`config.mk`:
```
export PLATFORM = ihp-sg13g2
export DESIGN_NAME = wb_stage_p_flat
export DESIGN_NICKNAME = d
export VERILOG_FILES = /design/src/rtl/wb_pkg.sv /design/src/rtl/wb_stage_p_if.sv /design/src/rtl/wb_load_fmt.sv /design/src/rtl/wb_stage_p.sv /design/src/flat_wrapper.sv
export SDC_FILE = /design/constraint.sdc
export NUM_CORES = 1
export LEC_CHECK = 0
export BUFFER_PORTS_ARGS = -buffer_cell sg13g2_buf_2
export CAP_MARGIN = 20
export CORE_ASPECT_RATIO = 1.5
export CORE_MARGIN = 17
export CORE_UTILIZATION = 48
export CTS_CLUSTER_DIAMETER = 150
export DETAILED_ROUTE_END_ITERATION = 8
export MAX_ROUTING_LAYER = Metal4
export PLACE_DENSITY = 0.82
export SLEW_MARGIN = 20
export SYNTH_ARGS = -nofsm -noshare
export SYNTH_HDL_FRONTEND = slang
export SYNTH_SLANG_ARGS = --single-unit
```
`constraint.sdc`:
```
create_clock -name clk -period 1.38 [get_ports clk]
set_input_delay 0.276 -clock clk [delete_from_list [all_inputs] [get_ports clk]]
set_output_delay 0.276 -clock clk [all_outputs]
set_load 0.02 [all_outputs]
```
`src/rtl/wb_pkg.sv`:
```
// Shared types and constants for the writeback stage.
// Provides wb_sel_t source encoding and load funct3 codes.
package wb_pkg;

  typedef enum logic [1:0] {
    WB_ALU = 2'b00,
    WB_MEM = 2'b01,
    WB_PC4 = 2'b10,
    WB_IMM = 2'b11
  } wb_sel_t;

  localparam logic [2:0] F3_LB  = 3'b000;
  localparam logic [2:0] F3_LH  = 3'b001;
  localparam logic [2:0] F3_LW  = 3'b010;
  localparam logic [2:0] F3_LBU = 3'b100;
  localparam logic [2:0] F3_LHU = 3'b101;

endpackage

```
`src/rtl/wb_stage_p_if.sv`:
```
// MEM->WB bundle plus register-file write port and retire count.
// Modports: master (MEM side / driver), slave (writeback stage).
interface wb_stage_p_if #(
  parameter int XLEN   = 32,
  parameter int REG_AW = 5,
  parameter int CNT_W  = 32
);

  logic              in_valid;
  logic              stall;
  logic              flush;
  logic              reg_write;
  logic [REG_AW-1:0] rd_addr;
  logic [1:0]        wb_sel;
  logic [XLEN-1:0]   alu_data;
  logic [XLEN-1:0]   mem_data;
  logic [XLEN-1:0]   pc_plus4;
  logic [XLEN-1:0]   imm_data;
  logic [2:0]        funct3;
  logic [1:0]        byte_off;
  logic              rf_we;
  logic [REG_AW-1:0] rf_waddr;
  logic [XLEN-1:0]   rf_wdata;
  logic [CNT_W-1:0]  retire_cnt;

  modport master (
    output in_valid, stall, flush,
    output reg_write, rd_addr, wb_sel,
    output alu_data, mem_data,
    output pc_plus4, imm_data,
    output funct3, byte_off,
    input  rf_we, rf_waddr, rf_wdata,
    input  retire_cnt
  );

  modport slave (
    input  in_valid, stall, flush,
    input  reg_write, rd_addr, wb_sel,
    input  alu_data, mem_data,
    input  pc_plus4, imm_data,
    input  funct3, byte_off,
    output rf_we, rf_waddr, rf_wdata,
    output retire_cnt
  );

endinterface

```
`src/rtl/wb_load_fmt.sv`:
```
// Combinational sub-word load aligner / extender.
// In: mem_data, funct3, byte_off. Out: fmt_data.
module wb_load_fmt
  import wb_pkg::*;
#(
  parameter int XLEN = 32
) (
  input  logic [XLEN-1:0] mem_data,
  input  logic [2:0]      funct3,
  input  logic [1:0]      byte_off,
  output logic [XLEN-1:0] fmt_data
);

  logic [7:0]  lane_b;
  logic [15:0] lane_h;

  always_comb begin
    lane_b = mem_data[8*byte_off +: 8];
    lane_h = byte_off[1] ? mem_data[31:16]
                         : mem_data[15:0];
  end

  always_comb begin
    fmt_data = mem_data;
    unique case (1'b1)
      (funct3 == F3_LB):
        fmt_data = {{(XLEN-8){lane_b[7]}}, lane_b};
      (funct3 == F3_LBU):
        fmt_data = {{(XLEN-8){1'b0}}, lane_b};
      (funct3 == F3_LH):
        fmt_data = {{(XLEN-16){lane_h[15]}}, lane_h};
      (funct3 == F3_LHU):
        fmt_data = {{(XLEN-16){1'b0}}, lane_h};
      default:
        fmt_data = mem_data;
    endcase
  end

endmodule

```
`src/rtl/wb_stage_p.sv`:
```
// Registered writeback stage: source select, x0 gating, retire count.
// Ports: clk, rst (sync, active-high), bus (wb_stage_p_if.slave).
// Optional WB_LOAD_EXT_EN enables sub-word load formatting.
module wb_stage_p
  import wb_pkg::*;
#(
  parameter int XLEN   = 32,
  parameter int REG_AW = 5,
  parameter int CNT_W  = 32
) (
  input  logic            clk,
  input  logic            rst,
  wb_stage_p_if.slave     bus
);

  logic [XLEN-1:0]   mem_fmt;
  logic [XLEN-1:0]   sel_data;
  logic              we_nxt;
  logic              retire;
  logic              we_q;
  logic [REG_AW-1:0] waddr_q;
  logic [XLEN-1:0]   wdata_q;
  logic [CNT_W-1:0]  cnt_q;

`ifdef WB_LOAD_EXT_EN
  wb_load_fmt #(
    .XLEN (XLEN)
  ) u_fmt (
    .mem_data (bus.mem_data),
    .funct3   (bus.funct3),
    .byte_off (bus.byte_off),
    .fmt_data (mem_fmt)
  );
`else
  logic unused_fmt;
  assign unused_fmt = ^{bus.funct3, bus.byte_off};
  assign mem_fmt = bus.mem_data;
`endif

  always_comb begin
    sel_data = bus.alu_data;
    unique case (wb_sel_t'(bus.wb_sel))
      WB_ALU:  sel_data = bus.alu_data;
      WB_MEM:  sel_data = mem_fmt;
      WB_PC4:  sel_data = bus.pc_plus4;
      WB_IMM:  sel_data = bus.imm_data;
      default: sel_data = bus.alu_data;
    endcase
  end

  assign we_nxt = bus.in_valid
                & bus.reg_write
                & (|bus.rd_addr);

  assign retire = bus.in_valid
                & ~bus.stall
                & ~bus.flush;

  always_ff @(posedge clk) begin
    if (rst) begin
      we_q    <= 1'b0;
      waddr_q <= '0;
      wdata_q <= '0;
    end else if (bus.flush) begin
      we_q    <= 1'b0;
      waddr_q <= '0;
      wdata_q <= '0;
    end else if (bus.stall) begin
      we_q    <= 1'b0;
    end else begin
      we_q    <= we_nxt;
      waddr_q <= bus.rd_addr;
      wdata_q <= sel_data;
    end
  end

  always_ff @(posedge clk) begin
    if (rst)
      cnt_q <= '0;
    else if (retire)
      cnt_q <= cnt_q + 1'b1;
  end

  assign bus.rf_we      = we_q;
  assign bus.rf_waddr   = waddr_q;
  assign bus.rf_wdata   = wdata_q;
  assign bus.retire_cnt = cnt_q;

endmodule
```
`src/flat_wrapper.sv`:
```
// flat-port wrapper written by rule: the top's interface ports become plain ports
module wb_stage_p_flat import wb_pkg::*;
#(
  parameter int XLEN   = 32,
  parameter int REG_AW = 5,
  parameter int CNT_W  = 32
)
  (clk, rst, bus_in_valid, bus_stall, bus_flush, bus_reg_write, bus_rd_addr, bus_wb_sel, bus_alu_data, bus_mem_data, bus_pc_plus4, bus_imm_data, bus_funct3, bus_byte_off, bus_rf_we, bus_rf_waddr, bus_rf_wdata, bus_retire_cnt);
  wb_stage_p_if #(.XLEN(XLEN), .REG_AW(REG_AW), .CNT_W(CNT_W)) bus_i ();
  input  logic clk;
  input  logic rst;
  input wire logic [$bits(bus_i.in_valid)-1:0] bus_in_valid;
  input wire logic [$bits(bus_i.stall)-1:0] bus_stall;
  input wire logic [$bits(bus_i.flush)-1:0] bus_flush;
  input wire logic [$bits(bus_i.reg_write)-1:0] bus_reg_write;
  input wire logic [$bits(bus_i.rd_addr)-1:0] bus_rd_addr;
  input wire logic [$bits(bus_i.wb_sel)-1:0] bus_wb_sel;
  input wire logic [$bits(bus_i.alu_data)-1:0] bus_alu_data;
  input wire logic [$bits(bus_i.mem_data)-1:0] bus_mem_data;
  input wire logic [$bits(bus_i.pc_plus4)-1:0] bus_pc_plus4;
  input wire logic [$bits(bus_i.imm_data)-1:0] bus_imm_data;
  input wire logic [$bits(bus_i.funct3)-1:0] bus_funct3;
  input wire logic [$bits(bus_i.byte_off)-1:0] bus_byte_off;
  output wire logic [$bits(bus_i.rf_we)-1:0] bus_rf_we;
  output wire logic [$bits(bus_i.rf_waddr)-1:0] bus_rf_waddr;
  output wire logic [$bits(bus_i.rf_wdata)-1:0] bus_rf_wdata;
  output wire logic [$bits(bus_i.retire_cnt)-1:0] bus_retire_cnt;
  assign bus_i.in_valid = bus_in_valid;
  assign bus_i.stall = bus_stall;
  assign bus_i.flush = bus_flush;
  assign bus_i.reg_write = bus_reg_write;
  assign bus_i.rd_addr = bus_rd_addr;
  assign bus_i.wb_sel = bus_wb_sel;
  assign bus_i.alu_data = bus_alu_data;
  assign bus_i.mem_data = bus_mem_data;
  assign bus_i.pc_plus4 = bus_pc_plus4;
  assign bus_i.imm_data = bus_imm_data;
  assign bus_i.funct3 = bus_funct3;
  assign bus_i.byte_off = bus_byte_off;
  assign bus_rf_we = bus_i.rf_we;
  assign bus_rf_waddr = bus_i.rf_waddr;
  assign bus_rf_wdata = bus_i.rf_wdata;
  assign bus_retire_cnt = bus_i.retire_cnt;
  wb_stage_p #(.XLEN(XLEN), .REG_AW(REG_AW), .CNT_W(CNT_W)) u_core (.clk(clk), .rst(rst), .bus(bus_i));
endmodule
```
Word-level counts from Yosys, hierarchy flattened
Index checks and enable logic that the tools add are counted.
Word-level totals
  bits in registers: 70
  latch bits: 0
  RAM bits: 0
  bits in read-only memories: 0
  output and inout bits: 70
  logic and storage cells: 19
  memories kept: 0
Operators by class
  add/sub/neg operators: 1
  multiply operators: 0
  divide/modulo/power cells: 0
  magnitude comparators: 0
  equal/unequal tests: 3
  shifts and indexed selects: 0
  multiplexer cells: 1
  bitwise gates (word level): 6
  reduce and logical (&&, ||, !) cells: 4
Operators with widths (number)
  32-bit one-hot mux with 4 select lines: 1
  32-bit by 1-bit adder with 32-bit output (second input constant): 1
  5-bit OR reduction: 1
  1-bit bitwise AND: 4
  2-bit equality test (second input constant): 2
  3-bit OR reduction: 1
  2-bit by 1-bit equality test with 1-bit output (second input constant): 1
  2-bit logical NOT: 1
  1-bit inverter: 2
  2-bit OR reduction: 1

Depth between registers and ports, before layout
Gate-level depths: netlist of run 1.
  word-level depth: 3
  mapped depth: 7

Worst setup path after synthesis of run 1
OpenSTA, ideal clock, no wires.
  kind: flip-flop to flip-flop
  from: register u_core.cnt_q[7], in the netlist u_core.bus.retire_cnt[7]
  to: register u_core.cnt_q[31], in the netlist u_core.bus.retire_cnt[31]
  setup time: 0.122 ns
  arrival: 1.197 ns
  required time: 1.258 ns
  path slack: 0.061 ns
  cell stages (with the launch flop): 8
  buffers on the path: 2
  clock period less this slack: 1.319 ns
  cell sequence: dfrbpq_1 and4_1 and4_1 buf_2 nand4_1 buf_2 nor3_2 mux2_1
Between the ends
  word-level cells in the longest chain between the ends: 1
Ends and longest elaborated chain
  start: declaration: RTL line wb_stage_p.sv:23  | logic [CNT_W-1:0] cnt_q;
  start signal: assignment: RTL line wb_stage_p.sv:81  | cnt_q <= cnt_q + 1'b1;
  32-bit by 1-bit adder with 32-bit output: RTL line wb_stage_p.sv:81
Every way passes these cells.
A chain may end at the register's enable or synchronous reset.

Worst setup path after layout of run 1
  from: register u_core.cnt_q[9], in the netlist u_core.bus.retire_cnt[9]
  to: register u_core.cnt_q[21], in the netlist u_core.bus.retire_cnt[21]
The elaborated chain is that of the path after synthesis.

==> results of run 1 <==
==> power by group through the flow <==
stage | clock, W | sequential [W] | combinational, W
after floorplan | 0 | 0.00286 | 0.000249
after global placement | 0 | 0.00283 | 0.000467
after detailed placement | 0 | 0.00284 | 0.000479
after CTS | 0.00250 | 0.00281 | 0.000481
after global routing | 0.00258 | 0.00281 | 0.000520
final | 0.00246 | 0.00281 | 0.000488
==> state kept, by name, indices dropped and copies added, names as in the netlist <==
signal,cells
u_core.bus.rf_we,1
u_core.bus.rf_wdata,32
u_core.bus.retire_cnt,32
u_core.bus.rf_waddr,5
==> how the worst max path moves through the flow <==
stage,to,start,cells past startpoint
CTS,u_core.bus.retire_cnt[21],u_core.bus.retire_cnt[9],6
floorplan,u_core.bus.retire_cnt[31],u_core.bus.retire_cnt[7],7
global route,u_core.bus.retire_cnt[21],u_core.bus.retire_cnt[16],7
detailed placement,u_core.bus.retire_cnt[16],bus_flush,8
finish,u_core.bus.retire_cnt[21],u_core.bus.retire_cnt[9],6
global placement,u_core.bus.retire_cnt[16],bus_flush,8
==> metrics by stage <==
step | utilization [%] | cells | hold slack, ns
detailed placement | 66.52 | 678 | 0.2918
CTS | 71.98 | 705 | 0.1253
finish | 72.29 | 710 | 0.1388
floorplan | - | 446 | 0.3335
global route | 72.29 | 710 | 0.1311
global placement | 66.52 | 678 | 0.2804
==> final cells by class <==
type	instances	area [sq um]	share of cell area, %
multi-input combinational	268	3502	32.91
clock inverter	10	54.43	0.5116
sequential	70	3429	32.23
tie	70	508.0	4.775
clock buffer	17	749.3	7.043
timing repair buffer	268	2359	22.17
inverter	7	38.10	0.3581
==> cells in the mapped netlist <==
cell type,n
and2_1,2
or2_1,1
nor2_1,25
tiehi,1
inv_1,7
buf_4,2
nand3b_1,2
nor4_2,1
or3_1,7
xnor2_1,8
nand4_1,14
buf_2,6
nand2b_2,1
nand2_1,45
nor3_1,2
nor4_1,3
nor3_2,2
buf_1,23
dfrbpq_1,70
nor2b_1,3
or4_1,1
mux2_1,1
and4_1,4
and3_1,1
nand3_1,5
xor2_1,13
a21oi_2,3
nand2b_1,38
o21ai_1,10
mux4_1,32
a21oi_1,44
==> kinds of logic (layout without fill, tap and decap cells) <==
kind of cell,count (synthesis),in the layout,synth area share [%]
flip-flops,70,70,47.46
AND/OR/NAND/NOR,157,157,19.71
buffers and inverters,38,302,3.993
XOR/XNOR,21,21,4.219
multiplexers,33,33,17.13
AO/OA/AOI/OAI,57,57,7.383
other,1,70,0.1005
==> repair_timing <==
action,4_1_cts,5_1_grt
endpoints found under the setup margin,0,12
setup buffers,0,5
endpoints found under the hold margin,0,0
resized for setup,0,3
==> critical path, delay by kind of cell, from the launching register on <==
kind / cells / cell delay (ns)
flip-flops: 1 / 0.20
AND/OR/NAND/NOR: 4 / 0.75
buffers and inverters: 1 / 0.16
AO/OA/AOI/OAI: 1 / 0.09
==> metal layers <==
| layer | global-route usage (%) | share of wire, % | up-vias |
|---|---|---|---|
| Metal1 | - | - | 2017 |
| Metal2 | 25.69 | 53 | 1695 |
| Metal3 | 16.27 | 45 | 76 |
| Metal4 | 0.1119 | 1.9 | 0 |
| Metal5 | - | 0 | - |
==> flow_metrics.tcl, run 1 <==
set metrics [dict create \
    outcome "finished, violations left" \
    p_leak_nw 336.9 \
    firstDrtPassIters 4 \
    dr_total_vias 3788 \
    wl_metal2_um 9862 \
    p_switching_w 0.0009322 \
    ff2ff_path_depth 6 \
    clk_pin_slew_worst_paths_ns 0.03 \
    clk_path_buf_depth 2 \
    worst_slack_ns 0.05248 \
    pwr_density_cell_nw_per_um2 541.4 \
    slowest_delay_ns 0.21 \
    cts_tree "done" \
    dieWidth_um 134.2 \
    finalCritPeriodShare_pct 96.20 \
    antenna_cells 0 \
    grt_pass1_wl_um 27810 \
    clockPowerShare_pct 42.7 \
    switching_share_pct 16.18 \
    clock_sinks 70 \
    path_class "reg2reg" \
    die_h_um 184.3 \
    yosysWarnings 1 \
    mostFrequentLayoutCell "buf_2" \
    setup_tns_ns 0 \
    r2r_slack_ns 0.05 \
    ys_seq_elements 70 \
    wl_per_cell_um 26.36 \
    report.final.slew_viol_count 0 \
    taps 0 \
    p_int_w 0.004827 \
    clock.fmax_mhz 753.3 \
    synth_cell_type_count 31 \
    placementRows 39 \
    tightest_slew_ns 0.2196 \
    grt.total_usage_pct 14.22 \
    drv_fanout 1 \
    grt_overflow 0 \
    num_io_pins 216 \
    hold_viol_final 0 \
    worstHoldPathType "in2reg" \
    synth_area_sq_um 7225 \
    io_buffer_count 210 \
    ant_nets 0 \
    gp_congestion 0.8624 \
    layout_common_cells "219 x buf_2, 70 x dfrbpq_1, 70 x tiehi" \
    finalNetCount 848 \
    n_fill_cell 644 \
    setup_viol 0 \
    maxSlewHeadroom_pct 91.24 \
    reg2reg_from "u_core.bus.retire_cnt[9]" \
    h-tree-depth 4 \
    end_kind "register" \
    hpwl_um 15570 \
    worstReg2RegEnd "u_core.bus.retire_cnt[21]" \
    yosysTopAreaCellShare_pct 47.46 \
    pwr-share-comb_pct 8.5 \
    finalClockSkew_ns 0.004957 \
    wl_metal4_um 361 \
    violations "max-fanout violations" \
    first_global_vias 4018 \
    area_growth_syn_to_layout_pct 47.26 \
    syn_area_per_cell_sq_um 19.16 \
    dr.first_iter.drc_count 236 \
    total_power_w 0.005760 \
    finalInstanceArea_sq_um 10640 \
    drv_cap 0 \
    yosys-top-cells-area "dfrbpq_1 47%, mux4_1 17%, a21oi_1 5.5%" \
    slowest_stage "and4_2" \
    syn_inst 377 \
    drive_above_1_share_pct 34.51 \
    crit_fanout 7 \
    core_area_sq_um 14720 \
    worstPathArrival_ns 1.49 \
    ir_worst_vdd_mv 29.45 \
    drc 0 \
    clk_latency_ns 0.29 \
    crit_chain "and4_1 -> and4_2 -> nand4_1 -> buf_2 -> or3_1 -> a21oi_1" \
    period_minus_slack_ns 1.328 \
    hold_depth 3 \
    dpl-instance-area_sq_um 9791 \
    cp.required_ns 1.54 \
    yosysSeqAreaShare_pct 47.46 \
    grt_start_max_net_pins 17 \
    wl_metal3_um 8492 \
    die_area_sq_um 24720 \
    pwr-share-seq_pct 48.8 \
    hold_buffers 0 \
    clock_tree.root_cell "buf_8" \
    wirelength_um 18720 \
    worstHoldStart "bus_reg_write" \
    post-place-ws_ns -0.004218 \
    synth_area_leader_cell "dfrbpq_1" \
    avgViaCountPerCell 5.335 \
    antenna_found_initial 0 \
    start_kind "register" \
    start_util_pct 49.09 \
    whs_endpoint "u_core.bus.rf_we" \
    cts-buffers-inserted 17 \
]
No activity file was read; power rests on OpenSTA's default activity.
==> inputs of run 2 (changes only) <==
PLACE_DENSITY = 0.79   (was 0.82)
==> flow_metrics.tcl, run 2 (synthesis gave the netlist of run 1 again) <==
set metrics [dict create \
    die_area_sq_um 24720 \
    mostFrequentLayoutCell "buf_2" \
    path_class "reg2reg" \
    fin_util_pct 72.65 \
    placementRows 39 \
    ir_worst_vdd_mv 6.871 \
    grt_start_max_net_pins 17 \
    clock.fmax_mhz 769.3 \
    ant_nets 0 \
    tightest_slew_ns 0.2139 \
    p_leak_nw 335.3 \
    finalInstanceArea_sq_um 10690 \
    crit_fanout 8 \
    violations "max-fanout violations" \
    setup_viol 0 \
    total_power_w 0.005752 \
    maxSlewHeadroom_pct 91.47 \
    ff2ff_path_depth 7 \
    antenna_cells 0 \
    h-tree-depth 4 \
    io_buffer_count 210 \
    hold_viol_final 0 \
    dieWidth_um 134.2 \
    worst-path-stages 7 \
    dr_total_vias 3760 \
    wirelength_um 18280 \
    end_kind "register" \
    worstHoldPathType "in2reg" \
    start_kind "register" \
    critPathMostFrequentCell "nand4_1" \
    clock_sinks 70 \
    drc 0 \
    die_h_um 184.3 \
    pwr_density_cell_nw_per_um2 538.0 \
    layout_common_cells "215 x buf_2, 70 x dfrbpq_1, 70 x tiehi" \
    outcome "finished, violations left" \
    area_growth_syn_to_layout_pct 47.99 \
    wl_per_cell_um 25.82 \
    hold_depth 3 \
    crit_chain "nand4_1 -> nor3_2 -> buf_2 -> nand4_1 -> buf_4 -> or3_1 -> a21oi_2" \
    slowest_delay_ns 0.19 \
    clock_tree.root_cell "buf_8" \
    clk_latency_ns 0.29 \
    worstReg2RegEnd "u_core.bus.retire_cnt[21]" \
    grt_pass1_wl_um 27850 \
    first_global_vias 3995 \
    avgViaCountPerCell 5.311 \
    cp-endpoint "u_core.bus.retire_cnt[21]" \
    grt_setup_unrepaired "true" \
    finalClockSkew_ns 0.002975 \
    reg2reg_from "u_core.bus.retire_cnt[3]" \
    worst_slack_ns 0.08013 \
    grt_overflow 0 \
    path_buf_inv 2 \
    dr.first_iter.drc_count 186 \
    slowest_stage "nand4_1" \
    clk_pin_slew_worst_paths_ns 0.03 \
    r2r_slack_ns 0.08 \
    clk_path_buf_depth 2 \
    start_util_pct 49.09 \
    hpwl_um 15330 \
    grt.total_usage_pct 14.08 \
    drv_cap 0 \
    cp_top_family "simple AND/OR/NAND/NOR gates" \
    antenna_found_initial 0 \
    finalCritPeriodShare_pct 94.19 \
    firstDrtPassIters 4 \
    post-place-ws_ns -0.04452 \
    cts_tree "done" \
    taps 0 \
    drive_above_1_share_pct 34.89 \
    cp.required_ns 1.54 \
    core_area_sq_um 14720 \
    finalNetCount 846 \
    hold_buffers 0 \
    dpl-instance-area_sq_um 9869 \
    period_minus_slack_ns 1.300 \
    crit_path_start "u_core.bus.retire_cnt[3]" \
    cts-buffers-inserted 17 \
    worstPathArrival_ns 1.46 \
    drv_fanout 1 \
    report.final.slew_viol_count 0 \
    num_io_pins 216 \
    gp_congestion 0.8153 \
]
[run 2: cell count changes in the layout (fill, tap and decap cells not counted), sizes merged]
cell	before	now
buf	285	283
[run 2: per-stage QoR]
stage | hold slack [ns] | setup TNS [ns] | cells
after global placement | 0.2849 | -0.006803 | 680
after detailed placement | 0.2913 | -0.07096 | 680
after CTS | 0.1380 | 0 | 707
after floorplan | 0.3335 | 0 | 446
after global routing | 0.1376 | -0.05184 | 708
final | 0.1563 | 0 | 708
[run 2: how the worst min path moves through the flow]
stage                                  startpoint  slack (ns)                      end
after CTS                           bus_reg_write        0.14         u_core.bus.rf_we
after floorplan            u_core.bus.rf_waddr[4]        0.33   u_core.bus.rf_waddr[4]
after global routing                bus_reg_write        0.14         u_core.bus.rf_we
after global placement     u_core.bus.rf_waddr[4]        0.28   u_core.bus.rf_waddr[4]
after detailed placement  u_core.bus.rf_wdata[24]        0.29  u_core.bus.rf_wdata[24]
final                               bus_reg_write        0.16         u_core.bus.rf_we
[run 2: area by class of cell]
cell class,instances,area [sq um]
Fill cell,645,4026
Multi-Input combinational cell,268,3505
Sequential cell,70,3429
Timing Repair Buffer,266,2408
Clock buffer,17,749.3
Tie cell,70,508.0
Clock inverter,10,54.43
Inverter,7,38.10
[run 2: where the power goes]
group	internal, W	switching, W	total (W)
logic	0.000282	0.000210	0.000492
clock network	0.00175	0.000695	0.00245
registers	0.00280	0.0000140	0.00281
total	0.00483	0.000919	0.00575
[run 2: routing by layer]
layer   track usage, %  part of all wire, %  wire, um
Metal5               -                    0         0
Metal3           15.56                   42      7720
Metal4               0                  2.3       427
Metal2           26.27                   55     10130
[run 2: timing repair]
action	in CTS	in global routing
gates resized for setup	0	2
setup buffers	0	1
setup endpoints to repair	0	5
endpoints found under the hold margin	0	0
[run 2: worst register-to-register path, stage delays in order, from the launching register on]
cell and delay (ns):
dfrbpq_1 0.18, nand4_1 0.19, nor3_2 0.16, buf_2 0.12
nand4_1 0.17, buf_4 0.14, or3_1 0.14, a21oi_2 0.07
